--- config.mk ---
export PLATFORM = ihp-sg13g2
export DESIGN_NAME = e_mdu_hilo
export DESIGN_NICKNAME = d
export VERILOG_FILES = /design/src/rtl/e_mdu_hilo.sv
export SDC_FILE = /design/constraint.sdc
export NUM_CORES = 1
export LEC_CHECK = 0
export BUFFER_PORTS_ARGS = -buffer_cell sg13g2_buf_2
export CAP_MARGIN = 15
export CORE_MARGIN = 22
export CORE_UTILIZATION = 57
export DETAILED_ROUTE_END_ITERATION = 7
export GPL_TIMING_DRIVEN = 0
export PLACE_DENSITY = 0.84
export SLEW_MARGIN = 15
export SYNTH_ARGS = -nofsm -noshare
export SYNTH_HDL_FRONTEND = slang
export SYNTH_SLANG_ARGS = --single-unit
--- constraint.sdc ---
create_clock -name clk -period 3.2 [get_ports clk]
set_input_delay 0.64 -clock clk [delete_from_list [all_inputs] [get_ports clk]]
set_output_delay 0.64 -clock clk [all_outputs]
set_load 0.01 [all_outputs]
--- src/rtl/e_mdu_hilo.sv ---
// HI/LO control stage behind the multiply/divide datapath: issues ops, times the fixed
// latency, commits the newest datapath result to HI/LO and serves mthi/mtlo/mfhi/mflo.
module e_mdu_hilo #(
    parameter int WIDTH   = 32,
    parameter int MUL_LAT = 5,
    parameter int DIV_LAT = 10
) (
    input  logic             clk,
    input  logic             reset,
    input  logic             req,
    input  logic [3:0]       sel,
    input  logic [WIDTH-1:0] A,
    input  logic [WIDTH-1:0] B,
    output logic             dp_start,
    output logic             dp_signed,
    output logic             dp_isdiv,
    input  logic             res_valid,
    input  logic [WIDTH-1:0] res_hi,
    input  logic [WIDTH-1:0] res_lo,
    output logic [WIDTH-1:0] hi,
    output logic [WIDTH-1:0] lo,
    output logic [WIDTH-1:0] rd_data,
    output logic             busy,
    output logic             stall,
    output logic             err
);
    localparam int MAX_LAT = (MUL_LAT > DIV_LAT) ? MUL_LAT : DIV_LAT;
    localparam int CW      = $clog2(MAX_LAT + 1);

    typedef enum logic {IDLE, RUN} state_e;

    state_e             state, state_nxt;
    logic [CW-1:0]      cnt;
    logic               pending;
    logic               div_zero;
    logic [2*WIDTH-1:0] tmp;
    logic               op_mul, op_div, op_any, issue, last;

    always_comb begin
        op_mul = (sel == 4'd1) || (sel == 4'd2);
        op_div = (sel == 4'd3) || (sel == 4'd4);
        op_any = (sel >= 4'd1) && (sel <= 4'd8);
        issue  = (state == IDLE) && (op_mul || op_div) && !req;
        last   = (state == RUN) && (cnt == CW'(1));
    end

    always_ff @(posedge clk or negedge reset) begin
        if (!reset) state <= IDLE;
        else        state <= state_nxt;
    end

    always_comb begin
        state_nxt = state;
        case (state)
            IDLE:    if (issue) state_nxt = RUN;
            RUN:     if (last)  state_nxt = IDLE;
            default: state_nxt = IDLE;
        endcase
    end

    always_comb begin
        busy      = (state == RUN);
        // divide-by-zero still occupies the unit for the full latency, but the datapath is not started
        dp_start  = issue && !(op_div && (B == '0));
        dp_signed = issue && ((sel == 4'd1) || (sel == 4'd3));
        dp_isdiv  = issue && op_div;
        stall     = (busy || issue) && op_any;
        rd_data   = '0;
        if (sel == 4'd5)      rd_data = hi;
        else if (sel == 4'd6) rd_data = lo;
    end

    always_ff @(posedge clk or negedge reset) begin
        if (!reset) begin
            cnt      <= '0;
            pending  <= 1'b0;
            div_zero <= 1'b0;
            tmp      <= '0;
            hi       <= '0;
            lo       <= '0;
            err      <= 1'b0;
        end else if (state == IDLE) begin
            if (issue) begin
                cnt      <= op_div ? CW'(DIV_LAT) : CW'(MUL_LAT);
                pending  <= 1'b0;
                div_zero <= op_div && (B == '0);
            end else if (!req && (sel == 4'd7)) begin
                hi <= A;
            end else if (!req && (sel == 4'd8)) begin
                lo <= A;
            end
        end else begin
            cnt <= cnt - CW'(1);
            if (res_valid) begin
                tmp     <= {res_hi, res_lo};
                pending <= 1'b1;
            end
            // a strobe on the final cycle is newer than anything held in tmp
            if (last && !div_zero) begin
                if (res_valid)    {hi, lo} <= {res_hi, res_lo};
                else if (pending) {hi, lo} <= tmp;
                else              err      <= 1'b1;
            end
        end
    end
endmodule

==> results_dict.tcl, run 1 <==
set metrics [dict create \
    critical_path.reg2reg.endpoint "tmp[32]" \
    portBuffers 231 \
    synth_seq_cells 136 \
    wirelength_mm 37.07 \
    clkSinkCount 136 \
    final_report_hold_violation_count 0 \
    cpPeakStageDelay_ns 0.31 \
    critical-path-top-cell-by-count "sg13g2_buf_8" \
    worstPathMaxFanout 8 \
    cts_root_buffer "sg13g2_buf_8" \
    globalRouteTotalUtil 0.1261 \
    synth_top_cells_by_area "sg13g2_dfrbpq_1, sg13g2_mux2_1, sg13g2_o21ai_1" \
    timing.rr.start "busy" \
    post_dr_vias_cell 6.356 \
    clk-insertion-delay-late_ns 0.37 \
    largest_family_of_logic_cells_by_synthesized_area "multiplexers" \
    grt_setup_unrepaired "false" \
    yosys.area_share.simple 0.1024 \
    route.vias.total 6598 \
    worstSetupPathType "in2out" \
    worst_ep_arrival_time_ns 1.80 \
    grt_busiest_layer "Metal2" \
    timing.hold.ws_ns 0.2916 \
    timing.hold.worst_path_depth 2 \
    well_tap_count 0 \
    final_setup_fails 0 \
    fp-row-count 39 \
    drive_gt1_frac 0.3218 \
    total_power_mw 8.079 \
    detail_route.first_pass.iterations 5 \
    run_status "finished with violations" \
    r2r_slack_ns 1.44 \
    cts_setup_buffers 0 \
    synth-compound-area-share 0.1279 \
    n_antenna_cell 0 \
    syn_area_per_cell_um2 19.18 \
    initial_utilization 0.5870 \
    cp-start-kind "input pin" \
    synth_cell_type_count 32 \
    num_io_pins 238 \
    timing.critical_path.to_type "output pin" \
    yosys_warnings 1 \
    max_cap_violations 0 \
    timing.hold.worst_endpoint "pending" \
    synthMuxAreaShare 0.1781 \
    max_buffers_root_to_sink 3 \
    critPathRequiredTime_ns 2.56 \
    worst_slew_pin_slew_ns 0.3618 \
    finish.net_count 1168 \
    max_clock_freq_mhz 409.4 \
    drc 0 \
    overflow 0 \
    leakage_nw 476.1 \
    avgRoutedWirePerCell_um 35.72 \
    tritoncts "done" \
    dpl.hpwl_mm 29.11 \
    die_height_um 195.3 \
    grt_start_max_net_pins 17 \
    cellPowerDensity_mw_per_mm2 469.9 \
    post_synth_instance_area_mm2 0.01304 \
    period_minus_slack_ns 2.442 \
    first_global_vias 6784 \
    post_cts.resized_instances 0 \
    cts_buffers 49 \
    drt_iter0_markers 484 \
    grtUsagemetal4 0.007413 \
    postLayoutCellArea_mm2 0.01719 \
    antenna_viol_nets_final 0 \
    pins_over_their_fanout_limit 1 \
    synth-main-ff-cell "sg13g2_dfrbpq_1" \
    metal3_usage 0.2007 \
    postPlaceCellArea_mm2 0.01565 \
    crit_slowest_cell "sg13g2_nor3_2" \
    post_cts_hold_buffer_count 0 \
    cts-htree-levels 5 \
    netlist_instances 680 \
    failed_checks "fanout limit" \
    synth_largest_type_area_fraction 0.5109 \
    finalCritPeriodShare 0.7632 \
    num-fill-cells 890 \
    area_growth_syn_to_layout_pct 31.83 \
    setup_tns_ns 0 \
    most_common_cell_after_layout_fill_and_taps_aside "sg13g2_buf_2" \
    worst_slew_margin 0.8557 \
    clock_skew_ns 0.01009 \
    core_mm2 0.02222 \
    synth.net_count 816 \
    cts.reportedPaths.clkPinSlew_ns 0.03 \
    ff2ff_path_depth 9 \
    floorplan.die_area_mm2 0.03813 \
    timing.final.max_slew_violations 0 \
    ir_drop_mv 8.237 \
    post_synth_xor_area_fraction 0.002226 \
    worstHoldStart "pending" \
    die_w_um 195.3 \
    place.gp.congestion 0.6392 \
    synth-seq-area-share 0.5109 \
    global_route_wire_length_before_repair_mm 53.47 \
    initial_antenna_violation_count 0 \
    critical_path.cell_chain "buf_8, nand2b_2, nor3_2, buf_8, buf_1, a22oi_1, inv_1, buf_2" \
    yosys.area.top_type "sg13g2_dfrbpq_1" \
    timing.hold.worst.class "reg2reg" \
    mostFrequentLayoutCells "sg13g2_buf_2, sg13g2_dfrbpq_1, sg13g2_mux2_1, sg13g2_buf_1, sg13g2_o21ai_1" \
    grt.metal2_usage 0.3095 \
]
==> per-layer routing <==
metal | vias to the layer above | wire length, um | part of all wire
Metal1 | 3211 | - | -
Metal2 | 3155 | 18780 | 0.51
Metal3 | 232 | 16620 | 0.45
Metal4 | 0 | 1676 | 0.045
Metal5 | - | 0 | 0
==> critical path, delay by kind of cell <==
kind / cells / cell delay, ns
AOI/OAI and AO/OA: 1 / 0.13
buffers and inverters: 5 / 0.56
and+or+nand+nor: 2 / 0.45
==> final cells by class <==
class / instances / area, um2 / area share
flip-flops and latches: 136 / 6662 / 0.3875
inverters: 37 / 201.4 / 0.01171
repair buffers: 301 / 2604 / 0.1514
multi-input cells: 452 / 5356 / 0.3115
clock inverters: 8 / 43.55 / 0.002533
clock buffers: 49 / 1504 / 0.08748
plain buffers: 55 / 821.9 / 0.04780
==> logic make-up after synthesis <==
kind of cell / after synthesis
flip-flops: 136
buffers and inverters: 92
AND/OR/NAND/NOR: 147
AO/OA/AOI/OAI: 175
XOR/XNOR: 2
multiplexers: 128
==> synth_stat cells (2+ instances only) <==
cell,number
sg13g2_dfrbpq_1,136
sg13g2_mux2_1,128
sg13g2_o21ai_1,70
sg13g2_a21oi_1,66
sg13g2_nand2b_1,66
sg13g2_nor2_1,40
sg13g2_inv_1,37
sg13g2_a22oi_1,35
sg13g2_buf_2,23
sg13g2_buf_8,15
sg13g2_buf_1,11
sg13g2_nor4_1,9
sg13g2_nand2_1,6
sg13g2_nor2b_1,5
sg13g2_and2_1,3
sg13g2_buf_16,3
sg13g2_buf_4,3
sg13g2_a21o_1,2
sg13g2_nand3_1,2
sg13g2_nand4_1,2
sg13g2_nor2_2,2
sg13g2_nor2b_2,2
sg13g2_nor3_1,2
sg13g2_nor3_2,2
sg13g2_nor4_2,2
sg13g2_xnor2_1,2
==> state kept, by name, indices dropped and copies added, names as in the netlist <==
signal	cells
err	1
hi	32
tmp	64
div_zero	1
pending	1
cnt	4
busy	1
lo	32
==> worst max-delay path by stage <==
stage | start | endpoint | cells after the start
after global routing | sel[3] | rd_data[20] | 8
after global placement | reset | div_zero | 1
final | sel[3] | rd_data[20] | 8
after detailed placement | sel[3] | rd_data[27] | 8
after floorplan | sel[3] | rd_data[10] | 6
after CTS | sel[3] | rd_data[27] | 8
==> report_power, final <==
| part | total (mW) | switching (mW) | internal (mW) |
|---|---|---|---|
| combinational | 2.11 | 0.993 | 1.12 |
| sequential | 3.84 | 0.379 | 3.46 |
| clock | 2.13 | 0.641 | 1.49 |
| total | 8.08 | 2.01 | 6.06 |
==> per-stage QoR <==
stage,utilization,instances,setup WS (ns)
6_report,0.7738,1038,0.7577
5_1_grt,0.7738,1038,0.6755
4_1_cts,0.7738,1038,0.7583
3_5_place_dp,0.7041,981,0.7696
3_3_place_gp,0.6813,911,0.6518
2_1_floorplan,-,680,1.256
(Power assumes the default switching activity.)
==> run 2, diff against run 1 <==
- CORE_UTILIZATION: 57 -> 53
- PLACE_DENSITY: 0.84 -> 0.78
- clock period: 3.2 -> 2.6 ns (I/O delays scaled with it)
==> run 2 against run 1 <==
The run still ends with fanout limit unresolved. First-iteration DRC count down 31%. Combinational power up 21%. Design area about the same.
==> results_dict.tcl, run 2 (synthesized netlist as in run 1, its figures left out) <==
set metrics [dict create \
    antenna_viol_nets_final 0 \
    overflow 0 \
    final_report_hold_violation_count 0 \
    most_common_cell_after_layout_fill_and_taps_aside "sg13g2_buf_2" \
    timing.critical_path.to_type "output pin" \
    combinationalPowerShare 0.259 \
    setup_tns_ns 0 \
    share_clk_of_total_power 0.266 \
    timing.final.max_slew_violations 0 \
    well_tap_count 0 \
    worst_ep_arrival_time_ns 1.74 \
    largest_register_ffs 64 \
    dpl.hpwl_mm 28.99 \
    p_switching_mw 2.433 \
    drc 0 \
    cts_setup_buffers 0 \
    clk-insertion-delay-late_ns 0.39 \
    tritoncts "done" \
    post_cts.resized_instances 0 \
    core_mm2 0.02425 \
    post_dr_vias_cell 6.147 \
    worst_slew_margin 0.8455 \
    max_buffers_root_to_sink 3 \
    failed_checks "fanout limit" \
    floorplan.die_area_mm2 0.04035 \
    route.vias.total 6368 \
    finish.net_count 1166 \
    worstPathMaxFanout 8 \
    grt_setup_unrepaired "false" \
    portBuffers 231 \
    ir_drop_mv 4.500 \
    run_status "finished with violations" \
    setup_slack_ns 0.3448 \
    mostFrequentLayoutCells "sg13g2_buf_2, sg13g2_dfrbpq_1, sg13g2_mux2_1, sg13g2_buf_1, sg13g2_o21ai_1" \
    cellPowerDensity_mw_per_mm2 576.2 \
    pins_over_their_fanout_limit 1 \
    cts.reportedPaths.clkPinSlew_ns 0.02 \
    grt_start_max_net_pins 17 \
    fp-row-count 41 \
    multi_input_area_mm2 0.005356 \
    place.gp.congestion 0.6499 \
    drt_iter0_markers 334 \
    period_minus_slack_ns 2.255 \
    dp_slack_ns 0.3783 \
    post_cts_hold_buffer_count 0 \
    num_io_pins 238 \
    cts_buffers 49 \
    area_growth_syn_to_layout_pct 31.72 \
    die_height_um 200.9 \
    cts-htree-levels 5 \
    die_w_um 200.9 \
    first_global_vias 6694 \
    clock_skew_ns 0.02730 \
    detail_route.first_pass.iterations 4 \
    initial_antenna_violation_count 0 \
    sequential_cell_area_mm2 0.006662 \
    cp-start-kind "flip-flop" \
    timing.hold.worst.class "reg2reg" \
    wirelength_mm 36.17 \
    num-fill-cells 1088 \
    globalRouteTotalUtil 0.1177 \
    drive_gt1_frac 0.3224 \
    switching_share 0.2458 \
    avgRoutedWirePerCell_um 34.91 \
    worst_slew_pin_slew_ns 0.3875 \
    internal_power_mw 7.465 \
    global_route_wire_length_before_repair_mm 51.47 \
    max_cap_violations 0 \
    worstSetupPathType "reg2out" \
    clkSinkCount 136 \
    n_antenna_cell 0 \
    initial_utilization 0.5378 \
    finalCritPeriodShare 0.8674 \
    cts_root_buffer "sg13g2_buf_8" \
    layout_top_registers "tmp x64, hi x32, lo x32" \
    max_clock_freq_mhz 443.4 \
    seq_power_share 0.476 \
    leakage_nw 596.9 \
    critPathRequiredTime_ns 2.08 \
    final_setup_fails 0 \
    largest-register "tmp" \
]
run 2: cell types whose count changed in the layout (fill, tap and decap cells not counted):
cell	change
sg13g2_buf_1	-2
run 2: worst max-delay path: stages (launching register included):
cell             delay [ns]
sg13g2_dfrbpq_1        0.19
sg13g2_buf_8           0.09
sg13g2_buf_8           0.07
sg13g2_buf_1           0.18
sg13g2_buf_4           0.17
sg13g2_buf_1           0.25
sg13g2_inv_1           0.10
sg13g2_o21ai_1         0.05
sg13g2_nand2_1         0.07
sg13g2_o21ai_1         0.09
sg13g2_buf_2           0.11
run 2: per-layer routing:
layer	vias up	wire, um	global-route usage
Metal3	171	16430	0.1915
Metal1	3197	-	-
Metal2	2997	18500	0.2856
Metal4	3	1181	0.004820
Metal5	-	49	0
run 2: area by class of cell:
| cell class | count | area share |
|---|---|---|
| clock buffer | 49 | 0.08756 |
| timing repair buffer | 299 | 0.1507 |
| clock inverter | 8 | 0.002535 |
| sequential | 136 | 0.3878 |
| buffer | 55 | 0.04785 |
| multi-input combinational | 452 | 0.3118 |
| inverter | 37 | 0.01172 |
run 2: per-stage QoR:
stage	hold WS [ns]	area [um2]	power [mW]	util	instances
floorplan	0.2639	13040	6.167	-	680
finish	0.2889	17180	9.898	0.7084	1036
CTS	0.2861	17180	9.900	0.7084	1036
detailed placement	0.2760	15630	7.273	0.6445	979
global placement	0.2734	15140	7.099	0.6242	911
global route	0.2932	17180	10.28	0.7084	1036
run 2: power by group through the flow:
stage	logic, mW	clock network [mW]	registers (mW)
after global routing	2.77	2.72	4.79
after floorplan	1.47	0	4.69
after detailed placement	2.56	0	4.71
after CTS	2.58	2.62	4.70
after global placement	2.39	0	4.71
final	2.56	2.63	4.71
run 2: worst paths after layout:
check | from | to | slack [ns] | cells after the start
worst max-delay path | busy | stall | 0.34 | 10
worst min-delay path | err | err | 0.29 | 2
worst max register to register | busy | lo[23] | 0.84 | 9
worst min register to register | err | err | 0.29 | 2
max in group asynchronous | reset | lo[2] | 1.35 | 5
min in group asynchronous | reset | tmp[34] | 0.54 | 2
==> run 3, diff against run 2 <==
- REMOVE_ABC_BUFFERS: not set -> 1
==> run 3 against run 2 <==
Sequential share of layout area up 1.3 points. Fmax down 7.5%. The run still ends with fanout limit unresolved. Total power down 3.0%. Clock power down 2%. Core utilization down 2.3 points. Critical path type is now reg2reg. Clock-buffer cell count unchanged. Combinational power down 9.8%. Worst hold slack worse by 0.0057 ns. Die area unchanged.
==> results_dict.tcl, run 3 (synthesized netlist as in run 1, its figures left out) <==
set metrics [dict create \
    final_core_util 0.6858 \
    max_buffers_root_to_sink 3 \
    worst_slew_pin_slew_ns 0.3138 \
    timing.hold.worst.class "reg2reg" \
    die_w_um 200.9 \
    initial_antenna_violation_count 0 \
    cts_root_buffer "sg13g2_buf_8" \
    total_power_mw 9.597 \
    period_minus_slack_ns 2.437 \
    leakage_nw 620.4 \
    share_clk_of_total_power 0.268 \
    tritoncts "done" \
    portBuffers 237 \
    ir_drop_mv 9.659 \
    setup_tns_ns 0 \
    clkSinkCount 136 \
    route.vias.total 6154 \
    fp-row-count 41 \
    first_global_vias 6384 \
    combinationalPowerShare 0.241 \
    antenna_viol_nets_final 0 \
    num_io_pins 238 \
    floorplan.die_area_mm2 0.04035 \
    final_setup_fails 0 \
    cts_buffers 49 \
    internal_power_mw 7.327 \
    grt_start_max_net_pins 17 \
    postLayoutCellArea_mm2 0.01663 \
    largest_register_ffs 64 \
    overflow 0 \
    finish.net_count 1147 \
    worstPathMaxFanout 8 \
    critPathRequiredTime_ns 2.84 \
    final-instance-count-excl-fill 1017 \
    cp-start-kind "flip-flop" \
    place.detailed.instances 960 \
    well_tap_count 0 \
    worst_slew_margin 0.8749 \
    drive_gt1_frac 0.2920 \
    die_height_um 200.9 \
    cts.reportedPaths.clkPinSlew_ns 0.02 \
    largest-register "tmp" \
    global_route_wire_length_before_repair_mm 47.20 \
    cellPowerDensity_mw_per_mm2 577.1 \
    dpl.hpwl_mm 25.20 \
    run_status "finished with violations" \
    worstSetupPathType "reg2reg" \
    grt_setup_unrepaired "false" \
    detail_route.first_pass.iterations 4 \
    timing.rr.start "busy" \
    final_report_hold_violation_count 0 \
    p_switching_mw 2.270 \
    mostFrequentLayoutCells "sg13g2_buf_2, sg13g2_dfrbpq_1, sg13g2_mux2_1, sg13g2_buf_1, sg13g2_o21ai_1" \
    worstHoldStart "err" \
    postPlaceCellArea_mm2 0.01508 \
    globalRouteTotalUtil 0.1055 \
    place.gp.congestion 0.5770 \
    finalCritPeriodShare 0.9375 \
    route.metal3.wl_mm 13.95 \
    most_common_cell_after_layout_fill_and_taps_aside "sg13g2_buf_2" \
    switching_share 0.2366 \
    max_clock_freq_mhz 410.3 \
    pins_over_their_fanout_limit 1 \
    post_dr_vias_cell 6.051 \
    n_antenna_cell 0 \
    timing.final.max_slew_violations 0 \
    dp_slack_ns -0.2800 \
    wirelength_mm 31.77 \
    area_growth_syn_to_layout_pct 27.52 \
    setup_slack_ns 0.1625 \
    seq_power_share 0.491 \
    metal4_wirelength_um 919 \
    initial_utilization 0.5378 \
    worst_ep_arrival_time_ns 2.68 \
    drt_iter0_markers 336 \
    clock_skew_ns 0.005458 \
    failed_checks "fanout limit" \
    cts_setup_buffers 0 \
    cts-htree-levels 5 \
    avgRoutedWirePerCell_um 31.24 \
    timing.critical_path.to_type "flip-flop" \
    source_of_the_critical_timing_path "busy" \
    max_cap_violations 0 \
    core_mm2 0.02425 \
    num-fill-cells 1103 \
    drc 0 \
    timing.hold.ws_ns 0.2832 \
    layout_top_registers "tmp x64, hi x32, lo x32" \
    metal2Wirelength_mm 16.90 \
    clk-insertion-delay-late_ns 0.37 \
]
-- run 3: cell types whose count changed in the layout (fill, tap and decap cells not counted) --
cell	before	now
sg13g2_buf_1	79	97
sg13g2_buf_2	254	238
sg13g2_buf_8	48	33
sg13g2_buf_16	19	16
sg13g2_buf_4	3	0
-- run 3: final cells by class --
class / instances / area (um2) / area share
flip-flops and latches: 136 / 6662 / 0.4006
repair buffers: 335 / 2863 / 0.1722
clock inverters: 8 / 43.55 / 0.002618
clock buffers: 49 / 1504 / 0.09044
multi-input cells: 452 / 5356 / 0.3221
inverters: 37 / 201.4 / 0.01211
-- run 3: worst paths after layout --
path                       cells after the start  slack [ns]       to
max reg2reg                                   10        0.16    lo[7]
min                                            2        0.28      err
min reg2reg                                    2        0.28      err
max in group asynchronous                      5        1.24   hi[14]
max                                           10        0.16    lo[7]
min in group asynchronous                      3        0.71  tmp[53]
-- run 3: layer usage --
| metal | part of all wire | global-route usage |
|---|---|---|
| Metal2 | 0.53 | 0.2688 |
| Metal3 | 0.44 | 0.1633 |
| Metal4 | 0.029 | 0.002017 |
| Metal5 | 0 | 0 |
-- run 3: critical path, stage by stage, from the launching register on --
cell             delay, ns
sg13g2_dfrbpq_1       0.17
sg13g2_buf_1          0.21
sg13g2_buf_1          0.24
sg13g2_buf_1          0.22
sg13g2_nor2b_2        0.16
sg13g2_and4_1         0.19
sg13g2_a21o_2         0.09
sg13g2_buf_1          0.24
sg13g2_buf_2          0.26
sg13g2_buf_1          0.31
sg13g2_mux2_1         0.23
-- run 3: power groups by stage --
stage	clock network (mW)	registers, mW	logic [mW]
global route	2.70	4.80	2.53
finish	2.58	4.71	2.31
global placement	0	4.86	2.22
CTS	2.59	4.71	2.33
detailed placement	0	4.71	2.32
floorplan	0	4.79	1.30
-- run 3: repair_timing --
action,4_1_cts,5_1_grt
hold buffers,0,0
setup endpoints to repair,0,8
resized for setup,0,1
